[config.mk]
export PLATFORM = ihp-sg13g2
export DESIGN_NAME = obstacle_avoid_ctrl
export DESIGN_NICKNAME = d
export VERILOG_FILES = /design/src/rtl/obstacle_avoid_ctrl.sv
export SDC_FILE = /design/constraint.sdc
export NUM_CORES = 1
export LEC_CHECK = 0
export BUFFER_PORTS_ARGS = -buffer_cell sg13g2_buf_2
export CAP_MARGIN = 20
export CELL_PAD_IN_SITES_DETAIL_PLACEMENT = 0
export CELL_PAD_IN_SITES_GLOBAL_PLACEMENT = 1
export CORE_MARGIN = 22
export CORE_UTILIZATION = 40
export CTS_BUF_LIST = sg13g2_buf_4 sg13g2_buf_8
export DETAILED_ROUTE_END_ITERATION = 6
export GPL_TIMING_DRIVEN = 0
export PLACE_DENSITY = 0.78
export SETUP_SLACK_MARGIN = 0.1
export SLEW_MARGIN = 20
export SYNTH_ARGS = -nofsm -noshare
export SYNTH_HDL_FRONTEND = slang
export SYNTH_SLANG_ARGS = --single-unit
[constraint.sdc]
create_clock -name clk -period 4.2 [get_ports clk]
set_input_delay 0.63 -clock clk [delete_from_list [all_inputs] [get_ports clk]]
set_output_delay 0.63 -clock clk [all_outputs]
set_load 0.05 [all_outputs]
[src/rtl/obstacle_avoid_ctrl.sv]
// Obstacle-avoidance controller: echo fall detection, median-of-3 distance filter,
// forward/back/turn/lost motor FSM with a sample watchdog.
module obstacle_avoid_ctrl #(
    parameter int unsigned NEAR_CM     = 20,
    parameter int unsigned FAR_CM      = 30,
    parameter int unsigned BACK_CYC    = 8000,
    parameter int unsigned TURN_CYC    = 6000,
    parameter int unsigned TIMEOUT_CYC = 4000
) (
    input  logic       clk,
    input  logic       rst_n,
    input  logic       echo,
    input  logic [7:0] dis,
    output logic [7:0] dis_filt,
    output logic       sample_vld,
    output logic       near,
    output logic       lost,
    output logic [1:0] motor
);

    // State codes equal the motor command so motor is the state register itself.
    localparam logic [1:0] ST_LOST = 2'b00;
    localparam logic [1:0] ST_FWD  = 2'b01;
    localparam logic [1:0] ST_BACK = 2'b10;
    localparam logic [1:0] ST_TURN = 2'b11;

    localparam logic [7:0]  MAX_CM       = 8'd99;
    localparam logic [7:0]  NEAR_L       = 8'(NEAR_CM);
    localparam logic [7:0]  FAR_L        = 8'(FAR_CM);
    localparam logic [15:0] BACK_LAST    = 16'(BACK_CYC - 1);
    localparam logic [15:0] TURN_LAST    = 16'(TURN_CYC - 1);
    localparam logic [15:0] TIMEOUT_LAST = 16'(TIMEOUT_CYC - 1);

    function automatic logic [7:0] clamp_cm(input logic [7:0] d);
        return (d > MAX_CM) ? MAX_CM : d;
    endfunction

    function automatic logic [7:0] median3(input logic [7:0] a, input logic [7:0] b,
                                           input logic [7:0] c);
        logic [7:0] lo;
        logic [7:0] hi;
        lo = (a < b) ? a : b;
        hi = (a < b) ? b : a;
        if (c < lo)      return lo;
        else if (c > hi) return hi;
        else             return c;
    endfunction

    logic        echo_p0, echo_p1, echo_p2;
    logic        fall;
    logic [7:0]  b0, b1;
    logic [7:0]  din;
    logic [7:0]  filt_nxt;
    logic [15:0] wdog;
    logic        timeout;
    logic [1:0]  state, state_nxt;
    logic [15:0] timer, timer_nxt;

    // Stage p0..p2: echo synchroniser and falling-edge detect
    always_ff @(posedge clk) begin
        if (!rst_n) begin
            echo_p0 <= 1'b0;
            echo_p1 <= 1'b0;
            echo_p2 <= 1'b0;
        end else begin
            echo_p0 <= echo;
            echo_p1 <= echo_p0;
            echo_p2 <= echo_p1;
        end
    end

    assign fall     = echo_p2 & ~echo_p1;
    assign din      = clamp_cm(dis);
    assign filt_nxt = median3(din, b0, b1);

    // Capture stage: sample history, filtered distance and its valid pulse
    always_ff @(posedge clk) begin
        if (!rst_n) begin
            b0         <= MAX_CM;
            b1         <= MAX_CM;
            dis_filt   <= MAX_CM;
            near       <= 1'b0;
            sample_vld <= 1'b0;
        end else begin
            sample_vld <= fall;
            if (fall) begin
                b1       <= b0;
                b0       <= din;
                dis_filt <= filt_nxt;
                near     <= (filt_nxt < NEAR_L);
            end
        end
    end

    always_ff @(posedge clk) begin
        if (!rst_n)                wdog <= 16'd0;
        else if (fall)             wdog <= 16'd0;
        else if (wdog != 16'hFFFF) wdog <= wdog + 16'd1;
    end

    // A sample arriving on the expiry cycle cancels the timeout.
    assign timeout = !fall && (wdog == TIMEOUT_LAST);

    always_comb begin
        state_nxt = state;
        timer_nxt = 16'd0;
        if (timeout) begin
            state_nxt = ST_LOST;
        end else begin
            case (state)
                ST_LOST: if (sample_vld) state_nxt = (dis_filt >= FAR_L) ? ST_FWD : ST_BACK;
                ST_FWD:  if (dis_filt < NEAR_L) state_nxt = ST_BACK;
                ST_BACK: begin
                    if (timer == BACK_LAST) state_nxt = ST_TURN;
                    else                    timer_nxt = timer + 16'd1;
                end
                ST_TURN: begin
                    if (timer == TURN_LAST) begin
                        if (dis_filt >= FAR_L) state_nxt = ST_FWD;
                    end else begin
                        timer_nxt = timer + 16'd1;
                    end
                end
                default: state_nxt = ST_LOST;
            endcase
        end
    end

    // FSM stage: state and slot timer
    always_ff @(posedge clk) begin
        if (!rst_n) begin
            state <= ST_LOST;
            timer <= 16'd0;
        end else begin
            state <= state_nxt;
            timer <= timer_nxt;
        end
    end

    assign motor = state;
    assign lost  = (state == ST_LOST);

endmodule

==> Yosys cells after proc, flatten, opt, wreduce, memory -nomap -nowiden <==
Index checks and enable logic that the tools add are counted.
{ "word_totals": {"regBits": 63, "inputBits": 11, "output_inout_bits": 13, "wordCells": 56} }
{ "op_classes": {"addsub": 2, "order_cmp": 7, "eq_ne": 12, "n_mux": 15, "n_bitwise": 3, "reduce_logical": 6} }
{ "ops": {"columns": ["operator", "count"], "rows": [
  ["$mux W8", 5],
  ["$add A16 B1 Y16 const B", 2],
  ["$eq A16 B13 Y1 const B", 2],
  ["$mux W16", 2],
  ["$pmux W16 S2", 1],
  ["$eq A16 B12 Y1 const B", 1],
  ["$lt A8 B5 Y1 const B", 2],
  ["$lt A8 B8 Y1", 2],
  ["$ne A16 B16 Y1 const B", 1],
  ["$mux W2", 6],
  ["$ne A2 B2 Y1 const B", 5],
  ["$ge A8 B5 Y1 const B", 1],
  ["$gt A8 B7 Y1 const B", 1],
  ["$gt A8 B8 Y1", 1],
  ["$pmux W2 S4", 1],
  ["$reduce_and A5 Y1", 1],
  ["$eq A2 B2 Y1 const B", 2],
  ["$reduce_or A2 Y1", 2],
  ["$eq A2 B1 Y1 const B", 1],
  ["$logic_not A2 Y1", 1],
  ["$not A1 Y1", 2],
  ["$and A1 B1 Y1", 1],
  ["$logic_and A1 B1 Y1", 1],
  ["$logic_not A1 Y1", 1]
]} }

==> Logic depth before layout (Yosys ltp) <==
Gate-level depths: netlist of the first run.
{ "depth": {"depth_word": 8, "mapped_depth": 19, "depth_no_buf": 13} }

==> Worst setup path before layout of the first run <==
Ideal clock, no wire load.
{ "synth_path": {"path_kind": "in2reg", "startpoint": "in dis[7]", "endpoint": "reg near", "setup_ps": 127, "arrival_time_ps": 2720, "t_required_ps": 4073, "path_slack_ps": 1353, "path_stages": 16, "path_buffers": 4, "cell_sequence": "buf_8 > or4_1 > buf_4 > a22oi_1 > or3_1 > buf_8 > a21oi_2 > nor2_1 > mux4_1 > nor4_2 > a22oi_1 > buf_2 > nor4_2 > a221oi_1 > or2_1 > a22oi_1"} }
{ "synth_via": {"elab_chain_cells": 8, "word_cells_on_any_way": 10, "cone_classes": "order compare (5); mux (5)"} }
{ "synth_rtl": {"columns": ["item", "line_no", "source"], "rows": [
  ["start: declaration", "13", "input logic [7:0] dis,"],
  ["$gt A8 B7 Y1", "35", "return (d > MAX_CM) ? MAX_CM : d;"],
  ["$mux W8 *", "35", null],
  ["$lt A8 B8 Y1", "42, 43", null],
  ["$mux W8", "43", "hi = (a < b) ? b : a;"],
  ["$gt A8 B8 Y1", "45", "else if (c > hi) return hi;"],
  ["$mux W8", "45", null],
  ["$mux W8 *", "44", "if (c < lo) return lo;"],
  ["$lt A8 B5 Y1 *", "90", "near <= (filt_nxt < NEAR_L);"],
  ["end signal: assignment", "90", null],
  ["end: declaration", "16", "output logic near,"]
]} }
Mark *: on every way between the ends. The rest lies on a longest branch, timed or not.
A chain may end at the register's enable or synchronous reset.

==> Worst setup path in the final report of the first run <==
Ends and elaborated chain as after synthesis.

==> flow_summary.json, run 1 <==
{
  "status": "complete, but fails checks",
  "violations": "max-fanout violations",
  "avgSynthCellArea_um2": 14.0,
  "p_per_area_mw_per_mm2": 160,
  "grt_pass1_wl_mm": 23.9,
  "areaGrowthSynthToFinish_pct": 15.1,
  "p_leak_nw": 652,
  "drv_slew": 0,
  "fanout_violations": 1,
  "tightest_slew_ns": 0.396,
  "hp-start": "echo_p0$_SDFF_PN0_",
  "taps": 0,
  "initial_core_util_pct": 40.5,
  "switching_power_uw": 264,
  "path_class": "input port to register",
  "ys_seq_area_share_pct": 39.0,
  "wire_per_inst_um": 21.8,
  "ys_ff_latch": 60,
  "synth.largest_area_cell": "dfrbpq_1",
  "setup_violations": 0,
  "io_pins": 24,
  "p_clk_share_pct": 32.6,
  "ys_warn_count": 1,
  "yosysMostFrequentCell": "nand2_1",
  "postCtsHoldBufs": 0,
  "ant_nets": 0,
  "die_w_um": 181,
  "diodes": 0,
  "insertion_delay_ns": 0.33,
  "final_layout_size_suffix_gt1_share_pct": 9.63,
  "hold_class": "register to register",
  "cts-buffers-inserted": 17,
  "cts-root-buf": "buf_4",
  "rsz0062_at_grt": "no",
  "fin_setup_tns_ns": 0,
  "hold_violations": 0,
  "overflow": 0,
  "utilization_pct": 46.6,
  "antenna_found_initial": 0,
  "rr_startpoint": "b0[5]$_SDFFE_PN1P_",
  "avgViaCountPerCell": 5.97,
  "max-cap-violations": 0,
  "vias": 3904,
  "grt_max_degree": 17,
  "die_area_mm2": 0.0329,
  "clk_pin_slew_ns": 0.03,
  "die_h_um": 181,
  "port-buffer-count": 18,
  "drc": 0,
  "worstSetupStartpoint": "dis[7]",
  "cts_setup_buffers": 0,
  "initialDrtViolationCount": 189,
  "p_seq_share_pct": 55.5,
  "cp.required_ns": 4.40,
  "cts_tree": "built",
  "fillerInstances": 1167,
  "ir_drop_uv": 2940,
  "htreeDepth": 4,
  "synth_top_area_share_pct": 39.0,
  "netlist_instances": 538,
  "netSwitchingFraction_pct": 19.1,
  "cts_resized": 0,
  "path_max_fanout": 8,
  "dp_hpwl_mm": 11.4,
  "fin_skew_ns": 0.00305,
  "clock_path_buffers": 2,
  "synthTopCellsByArea": "dfrbpq_1 39%, nand2_1 6.7%, nor2_1 5.5%",
  "coreArea_mm2": 0.0186,
  "maxSlewHeadroom_pct": 84.2,
  "wl_mm": 14.2,
  "detail_route.first_pass.iterations": 4,
  "rows": 36,
  "fin_crit_sh_pct": 77.3,
  "cts.sinks": 60,
  "worstPathArrival_ns": 3.45,
  "p_int_mw": 1.12,
  "fin_crit_ns": 3.25,
  "fin_nets": 663,
  "max_freq_mhz": 308,
  "synth_commonest_cells": "70 x nand2_1, 60 x dfrbpq_1, 57 x nor2_1, 34 x o21ai_1, 31 x nand3_1",
  "synth_cell_types": 35,
  "startpoint_type": "input port",
  "first_global_vias": 3885,
  "regToRegSetupSlack_ns": 0.99,
  "synth_area_mm2": 0.00754,
  "yosys_most_used_dff": "dfrbpq_1",
  "combPwrFrac_pct": 11.9,
  "place.gp.congestion": 0.499,
  "grt_usage_pct": 6.16,
  "crit_path_end_kind": "register"
}
-- cell type report --
| class | instances | area (µm²) | area share (%) |
|---|---|---|---|
| multi-input combinational | 409 | 3980 | 46.0 |
| buffer | 44 | 472 | 5.44 |
| timing repair buffer | 36 | 294 | 3.39 |
| inverter | 23 | 125 | 1.44 |
| sequential | 60 | 2940 | 33.9 |
| tie | 61 | 443 | 5.11 |
| clock inverter | 4 | 21.8 | 0.251 |
| clock buffer | 17 | 392 | 4.52 |
-- kinds of logic after synthesis --
kind of cell / count (synthesis) / synth area share, %
xor+xnor: 29 / 5.59
compound gates: 98 / 13.6
buf+inv: 67 / 7.92
mux: 3 / 0.987
flops: 60 / 39.0
simple gates: 279 / 32.7
other cells: 2 / 0.193
-- per-stage QoR --
step           instances  power (mW)  instance area, µm²  hold slack (ns)  setup WS (ns)
3_5_place_dp         633       0.942                8260            0.252          0.648
2_1_floorplan        597       0.903                7960            0.249           1.35
5_1_grt              654        1.45                8670            0.281          0.691
4_1_cts              654        1.40                8670            0.261          0.992
6_report             654        1.39                8670            0.260          0.955
3_3_place_gp         615       0.935                8130            0.253          0.906
-- flip-flops by register name, indices dropped and copies added (netlist names) --
name        cells
b0              7
b1              7
dis_filt        7
echo_p0         1
echo_p1         1
echo_p2         1
motor           2
near            1
sample_vld      1
timer          16
wdog           16
-- power by group through the flow --
stage | sequential, mW | clock (mW) | combinational [mW]
2_1_floorplan | 0.780 | 0 | 0.122
3_3_place_gp | 0.778 | 0 | 0.157
3_5_place_dp | 0.778 | 0 | 0.164
4_1_cts | 0.771 | 0.467 | 0.164
5_1_grt | 0.771 | 0.493 | 0.183
6_report | 0.771 | 0.452 | 0.165
-- layout by cell type (no fill, tap or decap), types with 7 or more instances in the layout --
| cell type | n |
|---|---|
| buf_1 | 44 |
| buf_4 | 7 |
| tiehi | 60 |
| or2_1 | 7 |
| nor3_1 | 27 |
| a21o_1 | 10 |
| nand4_1 | 8 |
| nor2_1 | 57 |
| a221oi_1 | 9 |
| xor2_1 | 14 |
| and2_1 | 20 |
| nor2b_1 | 7 |
| a21oi_1 | 29 |
| dfrbpq_1 | 60 |
| nand2b_1 | 17 |
| nand2_1 | 70 |
| o21ai_1 | 34 |
| buf_2 | 24 |
| xnor2_1 | 15 |
| inv_1 | 27 |
| nand3_1 | 31 |
| nor4_1 | 13 |
| buf_8 | 22 |
| a22oi_1 | 10 |
-- final timing paths --
path | end | cells after the start
max reg2reg | near$_SDFFE_PN0P_ | 19
min reg2reg | echo_p1$_SDFF_PN0_ | 1
max | near$_SDFFE_PN0P_ | 19
min | echo_p1$_SDFF_PN0_ | 1
-- routing by layer --
layer / part of all wire (%) / vias to the layer above / global-route usage [%] / routed length (µm)
Metal1: - / 2056 / - / -
Metal2: 54 / 1744 / 15.9 / 7640
Metal3: 43 / 102 / 9.50 / 6170
Metal4: 3.0 / 2 / 0.0137 / 426
Metal5: 0.049 / - / 0 / 7
-- critical path, cell delays in order --
cell and delay, ns:
buf_8 0.06, buf_1 0.13, or4_1 0.19, buf_4 0.09, a22oi_1 0.13, or3_1 0.15
buf_8 0.08, a21o_2 0.07, buf_8 0.07, buf_1 0.18, a21oi_2 0.10, o21ai_1 0.21
nor3_1 0.11, nor4_2 0.32, a221oi_1 0.24, nor4_2 0.27, a221oi_1 0.18, or2_1 0.14
a22oi_1 0.07
(Power assumes the default switching activity.)
==> inputs of run 2 (changes only) <==
--- a/config.mk
+++ b/config.mk
@@ -5,6 +5,7 @@
 export SDC_FILE = /design/constraint.sdc
 export NUM_CORES = 1
 export LEC_CHECK = 0
+export ABC_AREA = 1
 export BUFFER_PORTS_ARGS = -buffer_cell sg13g2_buf_2
 export CAP_MARGIN = 20
 export CELL_PAD_IN_SITES_DETAIL_PLACEMENT = 0
@@ -14,7 +15,7 @@
 export CTS_BUF_LIST = sg13g2_buf_4 sg13g2_buf_8
 export DETAILED_ROUTE_END_ITERATION = 6
 export GPL_TIMING_DRIVEN = 0
-export PLACE_DENSITY = 0.78
+export PLACE_DENSITY = 0.82
 export SETUP_SLACK_MARGIN = 0.1
 export SLEW_MARGIN = 20
 export SYNTH_ARGS = -nofsm -noshare
==> constraint.sdc (replaced) <==
create_clock -name clk -period 2.9 [get_ports clk]
set_input_delay 0.435 -clock clk [delete_from_list [all_inputs] [get_ports clk]]
set_output_delay 0.435 -clock clk [all_outputs]
set_load 0.05 [all_outputs]
==> run 2 against run 1 <==
  * Utilization up 2.7 points
  * Critical path depth up 13
  * Synthesized cell count down 12%
  * Synthesized area down 17%
  * Routed wire length down 24%
  * The flow still finishes with violations (max-fanout violations)
  * Clock power up 47%
  * Cell count down 9.8%
  * Sequential share of layout area up 5.6 points
  * Critical path type unchanged
  * Clock skew up 0.0021 ns
==> flow_summary.json, run 2 <==
{
  "ys_seq_area_share_pct": 46.9,
  "final_common_cell": "nand2_1",
  "tightest_slew_ns": 0.260,
  "use_metal4_pct": 0,
  "pre_cts_ws_ns": -0.173,
  "cts_tree": "built",
  "fin_skew_ns": 0.00511,
  "ys_ff_latch": 60,
  "rr_startpoint": "b0[1]$_SDFFE_PN1P_",
  "hold_class": "input port to register",
  "ys_warn_count": 1,
  "cp.required_ns": 3.11,
  "synth.largest_area_cell": "dfrbpq_1",
  "place.gp.congestion": 0.485,
  "grt.metal2_usage_pct": 14.6,
  "yosysMostFrequentCell": "nand2_1",
  "max-cap-violations": 0,
  "synth_commonest_cells": "94 x nand2_1, 75 x inv_1, 61 x nor2_1, 60 x dfrbpq_1, 31 x nor3_1",
  "synth_cell_types": 30,
  "ant_nets": 0,
  "synth_top_area_share_pct": 46.9,
  "die_area_mm2": 0.0286,
  "max_freq_mhz": 385,
  "yosys_most_used_dff": "dfrbpq_1",
  "netlist_instances": 471,
  "cts-root-buf": "buf_4",
  "coreArea_mm2": 0.0151,
  "areaGrowthSynthToFinish_pct": 18.6,
  "maxSlewHeadroom_pct": 89.6,
  "drv_slew": 0,
  "wire_per_inst_um": 18.5,
  "diodes": 0,
  "path_max_fanout": 8,
  "violations": "max-fanout violations",
  "grt_use_metal3_pct": 8.19,
  "regToRegSetupSlack_ns": 0.51,
  "final_layout_size_suffix_gt1_share_pct": 12.4,
  "stdcell_count": 590,
  "rsz0062_at_grt": "no",
  "grt_usage_pct": 5.51,
  "worstPathArrival_ns": 2.81,
  "antenna_found_initial": 0,
  "p_leak_nw": 502,
  "grt_most_used_layer": "Metal2",
  "io_pins": 24,
  "vias": 3102,
  "dp_hpwl_mm": 8.46,
  "synth_area_mm2": 0.00627,
  "slowest_delay_ns": 0.19,
  "wl_mm": 10.9,
  "fin_nets": 599,
  "grt_pass1_wl_mm": 18.2,
  "avgViaCountPerCell": 5.26,
  "drc": 0,
  "rows": 32,
  "crit_top_cell": "nand2_2",
  "die_h_um": 169,
  "setup_violations": 0,
  "htreeDepth": 4,
  "cts.sinks": 60,
  "r2r-end": "near$_SDFFE_PN0P_",
  "ir_drop_uv": 7910,
  "detail_route.first_pass.iterations": 4,
  "whs_endpoint": "echo_p0$_SDFF_PN0_",
  "cts-buffers-inserted": 17,
  "cp_slowest_cell": "o21ai_1",
  "insertion_delay_ns": 0.33,
  "ff2ff_path_depth": 28,
  "first_global_vias": 3133,
  "top_regs": "timer: 16 flops, wdog: 16 flops",
  "die_w_um": 169,
  "startpoint_type": "input port",
  "hold_violations": 0,
  "clock_path_buffers": 2,
  "path_class": "input port to register",
  "postCtsHoldBufs": 0,
  "setup_ws_ns": 0.302,
  "grt_max_degree": 17,
  "initialDrtViolationCount": 107,
  "fin_crit_sh_pct": 89.6,
  "hp-start": "echo",
  "fanout_violations": 1,
  "status": "complete, but fails checks",
  "port-buffer-count": 22,
  "synthTopCellsByArea": "dfrbpq_1 47%, nand2_1 11%, nor2_1 7.1%",
  "initial_core_util_pct": 41.5,
  "crit_path_end_kind": "register",
  "post-place-cells": 562,
  "hold-path-cell-count": 3,
  "taps": 0,
  "avgSynthCellArea_um2": 13.3,
  "layout.cells.most_common_list": "94 x nand2_1, 79 x inv_1, 61 x nor2_1",
  "overflow": 0,
  "fin_crit_ns": 2.60,
  "clk_pin_slew_ns": 0.03,
  "p_per_area_mw_per_mm2": 275
}
## run 2: layer usage
metal	vias up	wire [µm]
Metal4	0	170
Metal5	-	0
Metal2	1343	6200
Metal1	1730	-
Metal3	29	4520
## run 2: report_power, final
part	internal, mW	switching, mW	total, mW
Clock	0.419	0.245	0.664
Sequential	1.12	0.00880	1.13
Combinational	0.0810	0.172	0.253
Total	1.62	0.425	2.05
## run 2: cell families (layout without fill, tap and decap cells)
family	count (synthesis)	count (layout)	synth area share, %
other	2	61	0.232
buffers and inverters	83	143	7.76
AO/OA/AOI/OAI	54	54	8.50
XOR/XNOR	3	3	0.695
flip-flops	60	60	46.9
AND/OR/NAND/NOR	269	269	35.9
## run 2: area by class of cell
cell class / instances / area (µm²)
repair buffers: 39 / 327
fillers: 943 / 7660
tie cells: 61 / 443
flip-flops and latches: 60 / 2940
clock inverters: 4 / 21.8
inverters: 77 / 426
multi-input cells: 326 / 2830
clock buffers: 17 / 392
plain buffers: 6 / 59.9
## run 2: worst max-delay path by stage
stage / to / depth (start not counted) / slack [ns] / startpoint
after CTS: near$_SDFFE_PN0P_ / 31 / 0.16 / dis[3]
after floorplan: near$_SDFFE_PN0P_ / 28 / 0.63 / dis[3]
after detailed placement: near$_SDFFE_PN0P_ / 31 / -0.17 / dis[3]
final: near$_SDFFE_PN0P_ / 32 / 0.30 / dis[3]
after global routing: near$_SDFFE_PN0P_ / 31 / 0.13 / dis[3]
after global placement: near$_SDFFE_PN0P_ / 28 / 0.26 / dis[3]
## run 2: worst max-delay path: cells and delay by family
| family | cells | cell delay (ns) |
|---|---|---|
| simple gates | 22 | 1.32 |
| compound gates | 2 | 0.27 |
| buf+inv | 8 | 0.78 |
## run 2: timing repair
| item | CTS | global route |
|---|---|---|
| setup endpoints to repair | 0 | 7 |
| resized for setup | 0 | 2 |
| setup buffers | 0 | 7 |
## run 2: stage by stage
| stage | util (%) | total power [mW] | hold slack (ns) | setup TNS [ns] | instance area, µm² |
|---|---|---|---|---|---|
| final | 49.3 | 2.05 | 0.253 | 0 | 7440 |
| after CTS | 48.9 | 2.06 | 0.241 | 0 | 7380 |
| after global routing | 49.3 | 2.13 | 0.228 | 0 | 7440 |
| after global placement | 45.7 | 1.37 | 0.242 | 0 | 6900 |
| after floorplan | - | 1.32 | 0.239 | 0 | 6700 |
| after detailed placement | 46.2 | 1.39 | 0.251 | -0.530 | 6970 |
==> inputs of run 3 (changes only) <==
--- a/config.mk
+++ b/config.mk
@@ -16,6 +16,7 @@
 export DETAILED_ROUTE_END_ITERATION = 6
 export GPL_TIMING_DRIVEN = 0
 export PLACE_DENSITY = 0.82
+export REMOVE_ABC_BUFFERS = 1
 export SETUP_SLACK_MARGIN = 0.1
 export SLEW_MARGIN = 20
 export SYNTH_ARGS = -nofsm -noshare
==> run 3 against run 2 <==
  * The run still ends with max-fanout violations unresolved
  * Clock power down 2%
  * Maximum frequency up 3.4%
  * Sequential share of layout area up 0.42 points
  * Clock-buffer cell count unchanged
  * Final area down 1.0%
  * Sequential power about the same
  * Non-clock buffer count down 9
  * Global-route usage down 0.31 points
  * Register-to-register slack better by 0.10 ns
  * Cell count down 1.5%
  * Utilization down 0.52 points
  * Worst setup slack better by 0.085 ns
==> flow_summary.json, run 3 (synthesis results as in run 2) <==
{
  "areaGrowthSynthToFinish_pct": 17.4,
  "die_w_um": 169,
  "path_class": "input port to register",
  "crit_path_end_kind": "register",
  "cts_resized": 0,
  "overflow": 0,
  "grt_usage_pct": 5.20,
  "power_mw": 2.03,
  "stdcell_count": 581,
  "max-cap-violations": 0,
  "initial_core_util_pct": 41.5,
  "setup_violations": 0,
  "hold_violations": 0,
  "coreArea_mm2": 0.0151,
  "avgViaCountPerCell": 5.22,
  "maxSlewHeadroom_pct": 88.3,
  "rows": 32,
  "p_seq_share_pct": 55.7,
  "combPwrFrac_pct": 12.0,
  "max_freq_mhz": 398,
  "cts_tree": "built",
  "fin_crit_sh_pct": 86.6,
  "io_pins": 24,
  "clk_pin_slew_ns": 0.03,
  "fin_crit_ns": 2.51,
  "tightest_slew_ns": 0.294,
  "status": "complete, but fails checks",
  "p_int_mw": 1.61,
  "dp_hpwl_mm": 8.02,
  "fanout_violations": 1,
  "first_global_vias": 3221,
  "drc": 0,
  "die_area_mm2": 0.0286,
  "cp.required_ns": 3.11,
  "holdWs_ns": 0.259,
  "diodes": 0,
  "insertion_delay_ns": 0.32,
  "detail_route.first_pass.iterations": 4,
  "hold-path-cell-count": 2,
  "p_leak_nw": 500,
  "ir_drop_uv": 3160,
  "p_per_area_mw_per_mm2": 275,
  "p_clk_share_pct": 32.3,
  "grt_max_degree": 17,
  "vias": 3032,
  "ant_nets": 0,
  "cts-root-buf": "buf_4",
  "grt_pass1_wl_mm": 17.3,
  "post-place-cells": 560,
  "final_common_cell": "nand2_1",
  "die_h_um": 169,
  "initialDrtViolationCount": 67,
  "startpoint_type": "input port",
  "cp_slowest_cell": "buf_2",
  "fin_skew_ns": 0.00507,
  "utilization_pct": 48.8,
  "postCtsHoldBufs": 0,
  "cts-buffers-inserted": 17,
  "cts.sinks": 60,
  "fin_nets": 590,
  "clock_path_buffers": 2,
  "wl_mm": 10.1,
  "violations": "max-fanout violations",
  "drv_slew": 0,
  "final_layout_size_suffix_gt1_share_pct": 12.7,
  "worstPathArrival_ns": 2.72,
  "slowest_delay_ns": 0.15,
  "hold_class": "register to register",
  "netSwitchingFraction_pct": 20.3,
  "htreeDepth": 4,
  "antenna_found_initial": 0,
  "switching_power_uw": 411,
  "cts_setup_buffers": 0,
  "place.gp.congestion": 0.480,
  "wire_per_inst_um": 17.3,
  "port-buffer-count": 22,
  "path_max_fanout": 8,
  "ff2ff_path_depth": 30,
  "rsz0062_at_grt": "no",
  "taps": 0,
  "top_regs": "timer: 16 flops, wdog: 16 flops",
  "layout.cells.most_common_list": "94 x nand2_1, 79 x inv_1, 61 x nor2_1"
}
[run 3: cell types whose count changed in the layout (fill, tap and decap cells not counted), sizes merged]
cell	delta
buf	-9
[run 3: final cells by class]
class                           count  area (µm²)
Sequential cell                    60        2940
Inverter                           77         426
Multi-Input combinational cell    326        2830
Timing Repair Buffer               36         308
Clock buffer                       17         392
Tie cell                           61         443
Clock inverter                      4        21.8
Fill cell                         972        7740
[run 3: final timing paths]
path / startpoint / to / slack [ns]
worst min-delay path: echo_p0$_SDFF_PN0_ / echo_p1$_SDFF_PN0_ / 0.26
worst max register to register: b0[1]$_SDFFE_PN1P_ / near$_SDFFE_PN0P_ / 0.61
worst min register to register: echo_p0$_SDFF_PN0_ / echo_p1$_SDFF_PN0_ / 0.26
worst max-delay path: dis[3] / near$_SDFFE_PN0P_ / 0.39
[run 3: through the flow]
stage          setup TNS [ns]  setup WS (ns)  area, µm²
3_3_place_gp                0          0.230       6840
6_report                    0          0.388       7360
5_1_grt                     0          0.147       7360
4_1_cts                     0          0.184       7350
3_5_place_dp           -0.510         -0.167       6940
2_1_floorplan               0          0.610       6640
[run 3: routing by layer]
layer	GRT usage, %	wire, µm	up-vias
Metal3	8.82	4740	23
Metal4	0	123	3
Metal1	-	-	1715
Metal2	12.4	5180	1291
Metal5	0	7	-
[run 3: power groups by stage]
stage	clock network, mW	logic, mW	registers (mW)
2_1_floorplan	0	0.162	1.16
3_3_place_gp	0	0.228	1.14
3_5_place_dp	0	0.242	1.14
4_1_cts	0.676	0.242	1.13
5_1_grt	0.714	0.273	1.13
6_report	0.654	0.244	1.13
[run 3: critical path: cells and delay by family]
family	cells	cell delay (ns)
AOI/OAI and AO/OA	1	0.09
and+or+nand+nor	29	1.61
buffers and inverters	5	0.58
